[src/rtl/ladybird_inst_queue.sv]
`default_nettype none
// ============================================================================
// Module   : ladybird_inst_queue
// Purpose  : Instruction fetch queue between fetch and decode. Buffers
//            {pc, inst} responses in a circular buffer and throttles fetch
//            with credits, because fetch does not honour back-pressure.
//            Discards stale in-flight responses after a flush/redirect.
// Options  : LADYBIRD_IQ_BYPASS_EN - combinational in->out bypass when the
//            queue is empty (0-cycle latency).
// Revision : 1.0 - initial release
// ============================================================================
module ladybird_inst_queue #(
  parameter int XLEN         = 32,
  parameter int DEPTH        = 4,
  parameter int MAX_INFLIGHT = 4
) (
  input  logic            clk,
  input  logic            nrst,
  input  logic            req_fire,
  output logic            fetch_allow,
  input  logic [XLEN-1:0] in_inst,
  input  logic [XLEN-1:0] in_pc,
  input  logic            in_valid,
  input  logic            flush,
  output logic [XLEN-1:0] out_inst,
  output logic [XLEN-1:0] out_pc,
  output logic            out_valid,
  input  logic            out_ready,
  output logic            overflow
);

  localparam int PW = $clog2(DEPTH);
  localparam int CW = $clog2(DEPTH + 1);
  localparam int IW = $clog2(MAX_INFLIGHT + 1);
  localparam int SW = ((CW > IW) ? CW : IW) + 1;

  logic [XLEN-1:0] inst_mem_q [DEPTH];
  logic [XLEN-1:0] pc_mem_q   [DEPTH];

  logic [PW-1:0] rd_ptr_q, rd_ptr_d;
  logic [PW-1:0] wr_ptr_q, wr_ptr_d;
  logic [CW-1:0] count_q, count_d;
  logic [IW-1:0] inflight_q, inflight_d;
  logic [IW-1:0] drop_cnt_q, drop_cnt_d;
  logic          overflow_q, overflow_d;

  logic          w_empty;
  logic          w_accept;   // response is live (not being discarded)
  logic          w_deq_q;    // head of the stored queue is consumed
  logic          w_free;
  logic          w_bypass;
  logic          w_enq;
  logic          w_in_dec;   // response retires one in-flight credit
  logic [SW-1:0] w_occupancy;

  assign w_empty  = (count_q == '0);
  assign w_accept = in_valid & (drop_cnt_q == '0) & ~flush;
  assign w_deq_q  = ~w_empty & ~flush & out_ready;
  assign w_free   = (count_q < CW'(DEPTH)) | w_deq_q;
  assign w_in_dec = in_valid & (inflight_q != '0);

`ifdef LADYBIRD_IQ_BYPASS_EN
  assign w_bypass = w_empty & w_accept;
`else
  assign w_bypass = 1'b0;
`endif

  // A bypassed response taken by decode in the same cycle is never written.
  assign w_enq = w_accept & w_free & ~(w_bypass & out_ready);

  // Output mux: bypass path when enabled and active, otherwise stored head.
  always_comb begin
    out_valid = ~w_empty & ~flush;
    out_inst  = inst_mem_q[rd_ptr_q];
    out_pc    = pc_mem_q[rd_ptr_q];
    if (w_bypass) begin
      out_valid = 1'b1;
      out_inst  = in_inst;
      out_pc    = in_pc;
    end
  end

  // Credit check uses registered state only, so req_fire cannot loop back.
  assign w_occupancy = SW'(count_q) + SW'(inflight_q);
  assign fetch_allow = (w_occupancy < SW'(DEPTH)) &
                       (inflight_q < IW'(MAX_INFLIGHT));
  assign overflow    = overflow_q;

  // Next-state for pointers, occupancy, credits and drop tracking.
  always_comb begin
    rd_ptr_d    = rd_ptr_q;
    wr_ptr_d    = wr_ptr_q;
    count_d     = count_q;
    inflight_d  = inflight_q;
    drop_cnt_d  = drop_cnt_q;
    overflow_d  = overflow_q | (w_accept & ~w_free);

    if (flush) begin
      rd_ptr_d   = '0;
      wr_ptr_d   = '0;
      count_d    = '0;
      // Everything still outstanding is stale; a request issued this cycle
      // belongs to the new stream and stays live.
      drop_cnt_d = inflight_q - (w_in_dec ? IW'(1) : IW'(0));
      inflight_d = drop_cnt_d + (req_fire ? IW'(1) : IW'(0));
    end else begin
      if (w_enq)   wr_ptr_d = wr_ptr_q + PW'(1);
      if (w_deq_q) rd_ptr_d = rd_ptr_q + PW'(1);
      case ({w_enq, w_deq_q})
        2'b10:   count_d = count_q + CW'(1);
        2'b01:   count_d = count_q - CW'(1);
        default: count_d = count_q;
      endcase
      case ({req_fire, w_in_dec})
        2'b10:   inflight_d = inflight_q + IW'(1);
        2'b01:   inflight_d = inflight_q - IW'(1);
        default: inflight_d = inflight_q;
      endcase
      if (in_valid && (drop_cnt_q != '0)) drop_cnt_d = drop_cnt_q - IW'(1);
    end
  end

  // Control state registers with synchronous active-low reset.
  always_ff @(posedge clk) begin
    if (!nrst) begin
      rd_ptr_q   <= '0;
      wr_ptr_q   <= '0;
      count_q    <= '0;
      inflight_q <= '0;
      drop_cnt_q <= '0;
      overflow_q <= 1'b0;
    end else begin
      rd_ptr_q   <= rd_ptr_d;
      wr_ptr_q   <= wr_ptr_d;
      count_q    <= count_d;
      inflight_q <= inflight_d;
      drop_cnt_q <= drop_cnt_d;
      overflow_q <= overflow_d;
    end
  end

  // Entry storage; contents are only meaningful below count, so no reset.
  always_ff @(posedge clk) begin
    if (w_enq && nrst) begin
      inst_mem_q[wr_ptr_q] <= in_inst;
      pc_mem_q[wr_ptr_q]   <= in_pc;
    end
  end

endmodule
`default_nettype wire
[config.mk]
export PLATFORM = asap7
export DESIGN_NAME = ladybird_inst_queue
export DESIGN_NICKNAME = d
export VERILOG_FILES = /design/src/rtl/ladybird_inst_queue.sv
export SDC_FILE = /design/constraint.sdc
export NUM_CORES = 1
export LEC_CHECK = 0
export BUFFER_PORTS_ARGS = -buffer_cell BUFx2_ASAP7_75t_R
export CAP_MARGIN = 20
export CORE_MARGIN = 2
export CORE_UTILIZATION = 40
export CORNER = TC
export DETAILED_ROUTE_END_ITERATION = 10
export SETUP_SLACK_MARGIN = 20.0
export SYNTH_ARGS = -nofsm -noshare
export SYNTH_HDL_FRONTEND = slang
export SYNTH_SLANG_ARGS = --single-unit
[constraint.sdc]
# times in ps, capacitances in fF
create_clock -name clk -period 400 [get_ports clk]
set_input_delay 80 -clock clk [delete_from_list [all_inputs] [get_ports clk]]
set_output_delay 80 -clock clk [all_outputs]
set_load 3 [all_outputs]
Word-level counts from Yosys, hierarchy flattened
Memories as Yosys holds them, arrays and structs flattened. A register that Yosys moved wholly into a read port is not among the register bits.
Cells that the tools add are included.
- bits in registers: 14
- bits in writable memories: 256
- output and inout bits: 67
- logic and storage cells: 62
- memories kept: 2
- add/subtract/negate cells: 10
- order comparisons: 3
- equal/unequal tests: 4
- muxes and demuxes: 13
- bitwise gates (word level): 14
- reduce and logical (&&, ||, !) cells: 10
- memories (name ; words ; bits a word ; rd ports ; clocked after Yosys merged registers in ; write ports ; RTL line ; RTL):
    inst_mem_q ; 4 ; 32 ; 1 ; 1 ; 1 ; 37 ; logic [XLEN-1:0] inst_mem_q [DEPTH];
    pc_mem_q ; 4 ; 32 ; 1 ; 1 ; 1 ; 38 ; logic [XLEN-1:0] pc_mem_q [DEPTH];
- operator list (cell ; count):
    3-bit one-hot mux with 2 select lines ; 2
    3-bit two-way mux ; 3
    3-bit nonzero test ; 3
    3-bit by 1-bit subtractor with 3-bit output, second input constant ; 3
    1-bit AND ; 8
    2-bit two-way mux ; 4
    3-bit by 1-bit adder with 3-bit output, second input constant ; 2
    3-bit logical NOT ; 2
    3-bit < comparator, second input constant ; 2
    2-bit by 1-bit adder with 2-bit output, second input constant ; 2
    3-bit by 3-bit adder with 4-bit output ; 1
    2-bit by 1-bit equality test with 1-bit output, second input constant ; 2
    2-bit equality test, second input constant ; 2
    4-bit by 3-bit < comparator with 1-bit output, second input constant ; 1
    1-bit two-way mux ; 4
    1-bit NOT ; 4
    2-bit nonzero test ; 2
    3-bit by 1-bit adder with 3-bit output ; 1
    3-bit by 1-bit subtractor with 3-bit output ; 1
    1-bit logical AND ; 2
    1-bit bitwise OR ; 2
    2-bit OR reduction ; 1

Longest topological paths before layout
Gate-level depths: netlist of the first run.
- depth in word-level cells: 9
- mapped depth: 9
- mapped depth without buffers: 8

Worst setup path after synthesis of the first run
Ideal clock, no wire load.
- path type: register to register
- start: register inflight_q[1]
- end: register inflight_q[2]
- setup time: 17.8 ps
- arrival: 302.5 ps
- data required time: 382.2 ps
- path slack: 79.7 ps
- cell stages (with the launch flop): 10
- period minus slack after synthesis: 320.3 ps
- path through: DFFHQNx1 > BUFx2 > AND3x1 > OR3x1 > FAx1 > XNOR2x2 > AND4x1 > AO21x1 > AOI211x1 > OA21x2
- longest elaborated chain between the ends: 6
- elaborated cells between the ends (all ways): 12
- ends and longest elaborated chain (item ; RTL line ; RTL):
    from (decl) ; 43 ; logic [IW-1:0] inflight_q, inflight_d;
    from (signal assigned) ; 136 ; inflight_q <= inflight_d;
    3-bit nonzero test ; 60 ; assign w_in_dec = in_valid & (inflight_q != '0);
    1-bit AND ; 60 ;
    1-bit two-way mux ; 104 ; drop_cnt_d = inflight_q - (w_in_dec ? IW'(1) : IW'(0));
    3-bit by 1-bit subtractor with 3-bit output ; 104 ;
    3-bit by 1-bit adder with 3-bit output ; 105 ; inflight_d = drop_cnt_d + (req_fire ? IW'(1) : IW'(0));
    3-bit two-way mux ; 98 ; if (flush) begin
Parallel ways exist; a longest one is shown, timed or not.
A chain may end at the register's enable or synchronous reset.

==> results of run 1 <==
[through the flow]
| stage | setup WS, ps | cells | power (mW) | setup TNS, ps | cell area [sq um] |
|---|---|---|---|---|---|
| 2_1_floorplan | 79.7 | 1443 | 1.51 | 0 | 187 |
| 3_3_place_gp | 39.3 | 1660 | 1.62 | 0 | 193 |
| 3_5_place_dp | 34.7 | 1660 | 1.62 | 0 | 193 |
| 6_report | -1.90 | 1708 | 2.23 | -12.9 | 208 |
| 4_1_cts | -1.34 | 1707 | 2.25 | -1.34 | 207 |
| 5_1_grt | -10.9 | 1708 | 2.30 | -285 | 208 |
[worst min path at each step]
stage | slack (ps) | depth (start not counted) | to
after floorplan | 66 | 2 | register
after global placement | 64 | 2 | register
after detailed placement | 64 | 2 | register
after CTS | 17 | 2 | inst_mem_q[1][9]
after global routing | 14 | 2 | inst_mem_q[2][31]
final | 21 | 2 | inst_mem_q[1][14]
[power by group through the flow]
stage | clock [mW] | combinational, mW | sequential, mW
2_1_floorplan | 0 | 0.415 | 1.09
3_3_place_gp | 0 | 0.521 | 1.10
3_5_place_dp | 0 | 0.524 | 1.10
4_1_cts | 0.618 | 0.551 | 1.08
5_1_grt | 0.641 | 0.575 | 1.08
6_report | 0.605 | 0.544 | 1.08
[worst max-delay path, stage by stage (launching register included)]
cell	delay, ps
DFFHQNx3	70
BUFx12f	26
BUFx16f	30
NAND2x1	12
OA211x2	36
AO21x1	25
BUFx3	23
[routing by layer]
layer	part of all wire (%)	vias to the layer above	global-route usage (%)	wire [um]
M1	-	4875	-	-
M2	44	6311	16.0	1640
M3	45	409	12.9	1680
M4	7.4	92	2.07	278
M5	3.9	0	1.70	147
M6	0	0	0	0
M7	0	-	0	0
[final cells by class]
class | instances | area, sq um
timing repair buffer | 182 | 20.9
inverter | 144 | 6.37
clock buffer | 24 | 5.96
multi-input combinational | 922 | 89.7
timing repair inverter | 1 | 0.0875
clock inverter | 5 | 0.700
tap | 158 | 4.61
sequential | 272 | 79.4
fill | 2286 | 252
[timing repair]
item	CTS	global route
setup buffers	7	0
gates resized for setup	142	3
setup endpoints to repair	64	64
pin swaps	14	8
gates cloned	11	1
[state kept, by name (all words and copies together) (netlist names), named ones only]
signal and cells:
count_q 3, drop_cnt_q 3, inflight_q 3, inst_mem_q 128, overflow 1, pc_mem_q 128
rd_ptr_q 2, wr_ptr_q 2
[cell usage after synthesis]
cell,count
AND2x2,7
AND3x1,11
AND4x1,5
AND4x2,5
AO21x1,165
AO21x2,224
AOI211x1,2
AOI21x1,3
BUFx12f,28
BUFx2,48
BUFx3,16
BUFx4f,12
BUFx6f,1
DFFHQNx1,272
FAx1,1
INVx1,144
MAJx2,1
NAND2x1,73
NAND3x1,1
NOR2x1,322
NOR3x1,1
OA211x2,68
OA21x2,14
OA31x2,1
OAI21x1,2
OR2x2,3
OR3x1,5
OR5x1,2
XNOR2x2,4
XOR2x2,2
[logic make-up (layout without fill, tap and decap cells)]
| kind of cell | after synthesis | after routing | share of synthesized area, % |
|---|---|---|---|
| compound gates | 479 | 479 | 25.6 |
| xor+xnor | 6 | 6 | 0.515 |
| fa+ha+maj | 2 | 2 | 0.179 |
| buf+inv | 249 | 356 | 10.7 |
| flops | 272 | 272 | 42.4 |
| simple gates | 435 | 435 | 20.6 |
==> impl_metrics.toml, run 1 <==
[power]
netSwitchingPower_mw = 0.598
intPower_mw = 1.63
p_seq_share_pct = 48.4
pwr-share-clk_pct = 27.1
cellPowerDensity_nw_per_um2 = 10700
pwr-share-comb_pct = 24.4
vdd_ir_drop_max_uv = 5470
switching_share_pct = 26.8
leakage_nw = 212

[die]
fp.dieArea_sq_um = 656
coreArea_sq_um = 460
die_w_um = 25.6
io_pins = 137
start_util_pct = 40.7
die_h_um = 25.6
rows = 79

[final_layout]
num_antenna_cells = 0
drive_above_1_share_pct = 37.4
layout.nets = 1611
area_delta_synth_final_pct = 11.0
post-route-util_pct = 45.2
final_cell_mix = "NOR2x1 (309), DFFHQNx1 (270), AO21x2 (224)"
layout_commonest_cell = "NOR2x1"

[global_route]
grt_pass1_wl_mm = 5.76
gr-total-overflow = 0
grt_max_degree = 71
grt_pass1_vias = 10846
globalRouteTotalUtil_pct = 6.69

[critical_path]
rr_worst_depth = 6
arrival_ps = 322
cp.required_ps = 320
crit_end = "out_pc[22]"
reg2reg_to = "pc_mem_q[3][17]"
cp_max_fo = 25
cp-start-kind = "register"
rrSetupSlack_ps = 50
r2r_start = "drop_cnt_q[2]"
cp-end-kind = "output port"
critical_path_class = "reg -> out"

[timing]
finalSetupViolCount = 11
holdWs_ps = 20.8
final-hold-violation-count = 0
fmax_mhz = 2490
finalWorstSetupSlack_ps = -1.90
slew_headroom_pct = 57.5
fin_skew_ps = 7.57
rsz0062_at_grt = "yes"
finalMaxSlewViolations = 0
fin_crit_sh_pct = 100
min_period_ps = 402
worst_slew_pin_slew_ps = 136

[logic_synthesis]
ys_seq_elements = 272
synth_cell_types = 30
yosysTopAreaCell = "DFFHQNx1"
netlist_area_sq_um = 187
synth.net_count = 1514
ys_warn_count = 1
yosysTopAreaCellShare_pct = 42.4
synthCells = 1443
syn_area_per_cell_sq_um = 0.130
ys_top_cells_by_area = "DFFHQNx1 (42%), NOR2x1 (15%), AO21x2 (12%), AO21x1 (7.7%), OA211x2 (4.2%)"
seq_area_frac_synth_pct = 42.4

[cts]
cts-buffers-inserted = 17
clock_sinks = 272
cts.clk_slew.worst_paths_ps = 17
hold_buffers = 0
clock_latency_ps = 84
htree_num_levels = 1
cts_root_buffer = "BUFx8"
clock_path_buffers = 3
cts_tree = "built"

[run_status]
violations = "setup timing"
status = "complete, but fails checks"

[route]
wl_per_cell_um = 2.19
via_count = 11687
route.detailed.drc = 0
drt_wl_total_mm = 3.75
viasPerCell = 6.84
drt_iter0_markers = 275
drtAntennaViolNets = 0
firstDrtPassIters = 4

[run]
drv_cap = 0

[hold_path]
hp-start = "in_inst[14]"
min_path_type = "in -> reg"

[place]
place.gp.congestion = 0.526
place_hpwl_mm = 2.24
portBuffers = 136
(Power assumes the default switching activity.)
==> run 2: changes to the inputs <==
--- a/config.mk
+++ b/config.mk
@@ -7,6 +7,7 @@
 export LEC_CHECK = 0
 export BUFFER_PORTS_ARGS = -buffer_cell BUFx2_ASAP7_75t_R
 export CAP_MARGIN = 20
+export CORE_ASPECT_RATIO = 0.8
 export CORE_MARGIN = 2
 export CORE_UTILIZATION = 40
 export CORNER = TC
==> impl_metrics.toml, run 2 (synthesis gave the netlist of run 1 again) <==
[critical_path]
cp_max_fo = 30
critical_path_class = "reg -> out"
cp_common_cell = "BUFx12f"
cp.required_ps = 320
cpPeakStageDelay_ps = 80
cpLargestDelayFamily = "buffers and inverters"
cp-end-kind = "output port"
cp-start-kind = "register"
cp.buffers_inverters = 3
critPathSlowestCell = "DFFHQNx3"
crit_path_cell_trace = "BUFx12f, BUFx12f, OA211x2, AO21x1, BUFx3"
arrival_ps = 324

[place]
placed_cell_area_sq_um = 193
portBuffers = 136
place.gp.congestion = 0.527
pre_cts_ws_ps = 28.5
place_hpwl_mm = 2.26

[cts]
cts-buffers-inserted = 16
clock_path_buffers = 3
htree_num_levels = 1
clock_sinks = 272
cts_tree = "built"
cts.clk_slew.worst_paths_ps = 16
hold_buffers = 0
clock_latency_ps = 85
cts_root_buffer = "BUFx8"

[route]
wl_per_cell_um = 2.13
drt_wl_total_mm = 3.60
drtAntennaViolNets = 0
firstDrtPassIters = 3
route.detailed.drc = 0
via_count = 11590
drt_iter0_markers = 307
viasPerCell = 6.86

[global_route]
use_m4_pct = 2.03
gr-total-overflow = 0
grt_pass1_vias = 10499
busiest_layer = "M2"
grt_pass1_wl_mm = 5.54
grt_max_degree = 77
globalRouteTotalUtil_pct = 6.36
gr-usage-m3_pct = 12.0
grt.m2_usage_pct = 15.6

[power]
vdd_ir_drop_max_uv = 3530
switching_share_pct = 26.3
pwr-share-comb_pct = 24.1
intPower_mw = 1.64
pwr-share-clk_pct = 27.5
cellPowerDensity_nw_per_um2 = 10800
p_seq_share_pct = 48.5
netSwitchingPower_mw = 0.585
leakage_nw = 207

[die]
start_util_pct = 40.5
fp.dieArea_sq_um = 658
coreArea_sq_um = 462
io_pins = 137
die_w_um = 28.2
rows = 71
die_h_um = 23.3

[timing]
min_period_ps = 404
tns_ps = -18.2
finalWorstSetupSlack_ps = -4.23
fmax_mhz = 2470
final-hold-violation-count = 0
slew_headroom_pct = 44.2
worst_slew_pin_slew_ps = 179
finalSetupViolCount = 10
holdWs_ps = 20.5
fin_crit_sh_pct = 101
finalMaxSlewViolations = 0
rsz0062_at_grt = "yes"
fin_skew_ps = 7.89

[final_layout]
fin_area_sq_um = 205
num_antenna_cells = 0
layout.nets = 1610
multi_input_area_sq_um = 88.8
layout_commonest_cell = "NOR2x1"
nFillCells = 2299
top_regs = "inst_mem_q x128, pc_mem_q x128"
area_delta_synth_final_pct = 9.65
post-route-util_pct = 44.4
final_cell_mix = "NOR2x1 (322), DFFHQNx1 (270), AO21x2 (224)"
drive_above_1_share_pct = 36.4
final-seq-area_sq_um = 79.4

[run_status]
status = "complete, but fails checks"
violations = "setup timing"

[hold_path]
min_path_type = "in -> reg"

[run]
drv_cap = 0
-- run 2: changes by cell type in the layout (fill, tap and decap cells not counted), sizes merged --
cell and delta:
BUF +2, INV -3, CKINVDC -1
-- run 2: layer usage --
layer  routed length, um  vias up
M1                     -     4872
M2                  1610     6223
M3                  1610      396
M4                   257       99
M5                   121        0
M6                     0        0
M7                     0        -
-- run 2: path summary, 6_finish.rpt --
check | startpoint | to | slack [ps] | cells after the start
worst max-delay path | register | out_inst[4] | -4 | 5
worst min-delay path | in_inst[13] | inst_mem_q[1][13] | 21 | 2
worst max register to register | drop_cnt_q[2] | inst_mem_q[1][6] | 31 | 6
worst min register to register | rd_ptr_q[0] | register | 66 | 2
-- run 2: metrics by stage --
step / cells / power [mW]
6_report: 1690 / 2.22
3_3_place_gp: 1648 / 1.62
2_1_floorplan: 1443 / 1.51
4_1_cts: 1683 / 2.23
5_1_grt: 1690 / 2.29
3_5_place_dp: 1648 / 1.62
-- run 2: final cells by class --
cell class	instances	share of cell area (%)
clock buffers	25	3.10
clock inverters	2	0.0711
inverters	144	3.10
multi-input cells	922	43.3
flip-flops and latches	272	38.7
well taps	142	2.02
repair buffers	183	9.69
-- run 2: power by group through the flow --
stage	Clock (mW)	Combinational (mW)	Sequential, mW
floorplan	0	0.415	1.09
global placement	0	0.520	1.10
detailed placement	0	0.523	1.10
CTS	0.620	0.534	1.07
global route	0.645	0.566	1.08
finish	0.610	0.535	1.08
-- run 2: repair_timing --
item / CTS / global route
cloned: 3 / 5
endpoints found under the setup margin: 64 / 64
gates resized for setup: 66 / 41
pin swaps: 3 / 5
endpoints found under the hold margin: 0 / 0
setup buffers: 5 / 2
==> run 3: changes to the inputs <==
--- a/config.mk
+++ b/config.mk
@@ -7,7 +7,7 @@
 export LEC_CHECK = 0
 export BUFFER_PORTS_ARGS = -buffer_cell BUFx2_ASAP7_75t_R
 export CAP_MARGIN = 20
-export CORE_ASPECT_RATIO = 0.8
+export CORE_ASPECT_RATIO = 0.6
 export CORE_MARGIN = 2
 export CORE_UTILIZATION = 40
 export CORNER = TC
==> impl_metrics.toml, run 3 (synthesis gave the netlist of run 1 again) <==
[global_route]
grt_pass1_vias = 10757
gr-total-overflow = 0
grt_pass1_wl_mm = 5.70
grt_max_degree = 83
globalRouteTotalUtil_pct = 6.50

[critical_path]
cp-end-kind = "output port"
reg2reg_to = "inst_mem_q[3][2]"
rr_worst_depth = 6
rrSetupSlack_ps = 32
r2r_start = "drop_cnt_q[2]"
cp_max_fo = 7
cp.required_ps = 320
arrival_ps = 323
critical_path_class = "reg -> out"
crit_end = "out_inst[25]"
cp-start-kind = "register"

[cts]
htree_num_levels = 1
clock_path_buffers = 3
clock_latency_ps = 87
cts.clk_slew.worst_paths_ps = 18
cts_tree = "built"
cts-buffers-inserted = 16
cts_root_buffer = "BUFx8"
clock_sinks = 272
hold_buffers = 0

[route]
wl_m2_mm = 1.75
drtAntennaViolNets = 0
drt_iter0_markers = 289
drt_wl_total_mm = 3.77
via_count = 11944
route.detailed.drc = 0
wl_m4_um = 293
viasPerCell = 6.94
m3_length_mm = 1.58
top_layer = "M5"
wl_per_cell_um = 2.19
firstDrtPassIters = 4

[timing]
finalMaxSlewViolations = 0
tns_ps = -29.4
min_period_ps = 403
fmax_mhz = 2480
fin_skew_ps = 9.60
slew_headroom_pct = 39.1
fin_crit_sh_pct = 101
worst_slew_pin_slew_ps = 195
finalWorstSetupSlack_ps = -3.00
final-hold-violation-count = 0
rsz0062_at_grt = "yes"
finalSetupViolCount = 21

[die]
rows = 61
coreArea_sq_um = 458
fp.dieArea_sq_um = 662
die_h_um = 20.7
start_util_pct = 40.8
io_pins = 137
die_w_um = 31.9

[place]
portBuffers = 136
placed_cell_area_sq_um = 194
place_hpwl_mm = 2.39
place_inst = 1675
place.gp.congestion = 0.519

[final_layout]
drive_above_1_share_pct = 36.4
layout_commonest_cell = "NOR2x1"
finalNonFillerCells = 1721
area_delta_synth_final_pct = 10.7
final-seq-area_sq_um = 79.4
num_antenna_cells = 0
nFillCells = 2319
fin_area_sq_um = 207
layout.nets = 1629
top_regs = "inst_mem_q x128, pc_mem_q x128"
multi_input_area_sq_um = 88.1
final_cell_mix = "NOR2x1 (322), DFFHQNx1 (270), AO21x2 (225)"

[power]
power_mw = 2.27
leakage_nw = 211
cellPowerDensity_nw_per_um2 = 11000
vdd_ir_drop_max_uv = 4140

[run_status]
violations = "setup timing"
status = "complete, but fails checks"

[hold_path]
hold_path_depth = 2
min_path_type = "in -> reg"

[run]
drv_cap = 0
-- run 3: cell types whose count changed in the layout (fill, tap and decap cells not counted), sizes merged --
cell     previous run  this run
BUF               208       226
CKINVDC             0         1
INV               146       147
-- run 3: report_power, final --
part | internal [mW] | switching (mW)
Clock | 0.360 | 0.297
Combinational | 0.318 | 0.224
Sequential | 0.988 | 0.0844
Total | 1.67 | 0.605
-- run 3: what timing repair did --
item,CTS,global route
cloned,4,6
setup buffers,1,7
pin swaps,1,7
resized for setup,49,70
setup endpoints to repair,64,64
-- run 3: routing by layer --
metal	GRT usage, %	vias up
M7	0	-
M6	0	0
M5	1.42	0
M4	1.97	123
M3	11.5	500
M2	17.0	6410
M1	-	4911
-- run 3: layout make-up --
class / count / share of cell area (%)
flip-flops and latches: 272 / 38.3
well taps: 153 / 2.15
repair buffers: 201 / 10.4
clock buffers: 25 / 3.25
inverters: 144 / 3.07
clock inverters: 3 / 0.296
multi-input cells: 922 / 42.5
repair inverters: 1 / 0.0282
-- run 3: critical path, cell delays in order, from the launching register on --
cell      delay (ps)
DFFHQNx3          76
BUFx12f           27
BUFx12f           21
BUFx12f           21
NAND2x1            8
OA211x2           35
AO21x1            23
BUFx3             22
-- run 3: stage by stage --
step                hold WS [ps]  worst slack, ps  util [%]
finish                      19.0            -3.00      45.2
global route                15.5            -16.9      45.2
CTS                         15.1            -6.28      44.4
detailed placement          65.1             44.4      42.3
global placement            64.2             45.2      42.3
floorplan                   66.1             79.7         -
-- run 3: how the worst min path moves through the flow --
stage / from / endpoint / slack [ps]
3_3_place_gp: rd_ptr_q[0] / register / 64
2_1_floorplan: rd_ptr_q[0] / register / 66
3_5_place_dp: rd_ptr_q[0] / register / 65
6_report: in_inst[15] / inst_mem_q[1][15] / 19
4_1_cts: in_inst[15] / inst_mem_q[1][15] / 15
5_1_grt: in_inst[0] / inst_mem_q[0][0] / 15
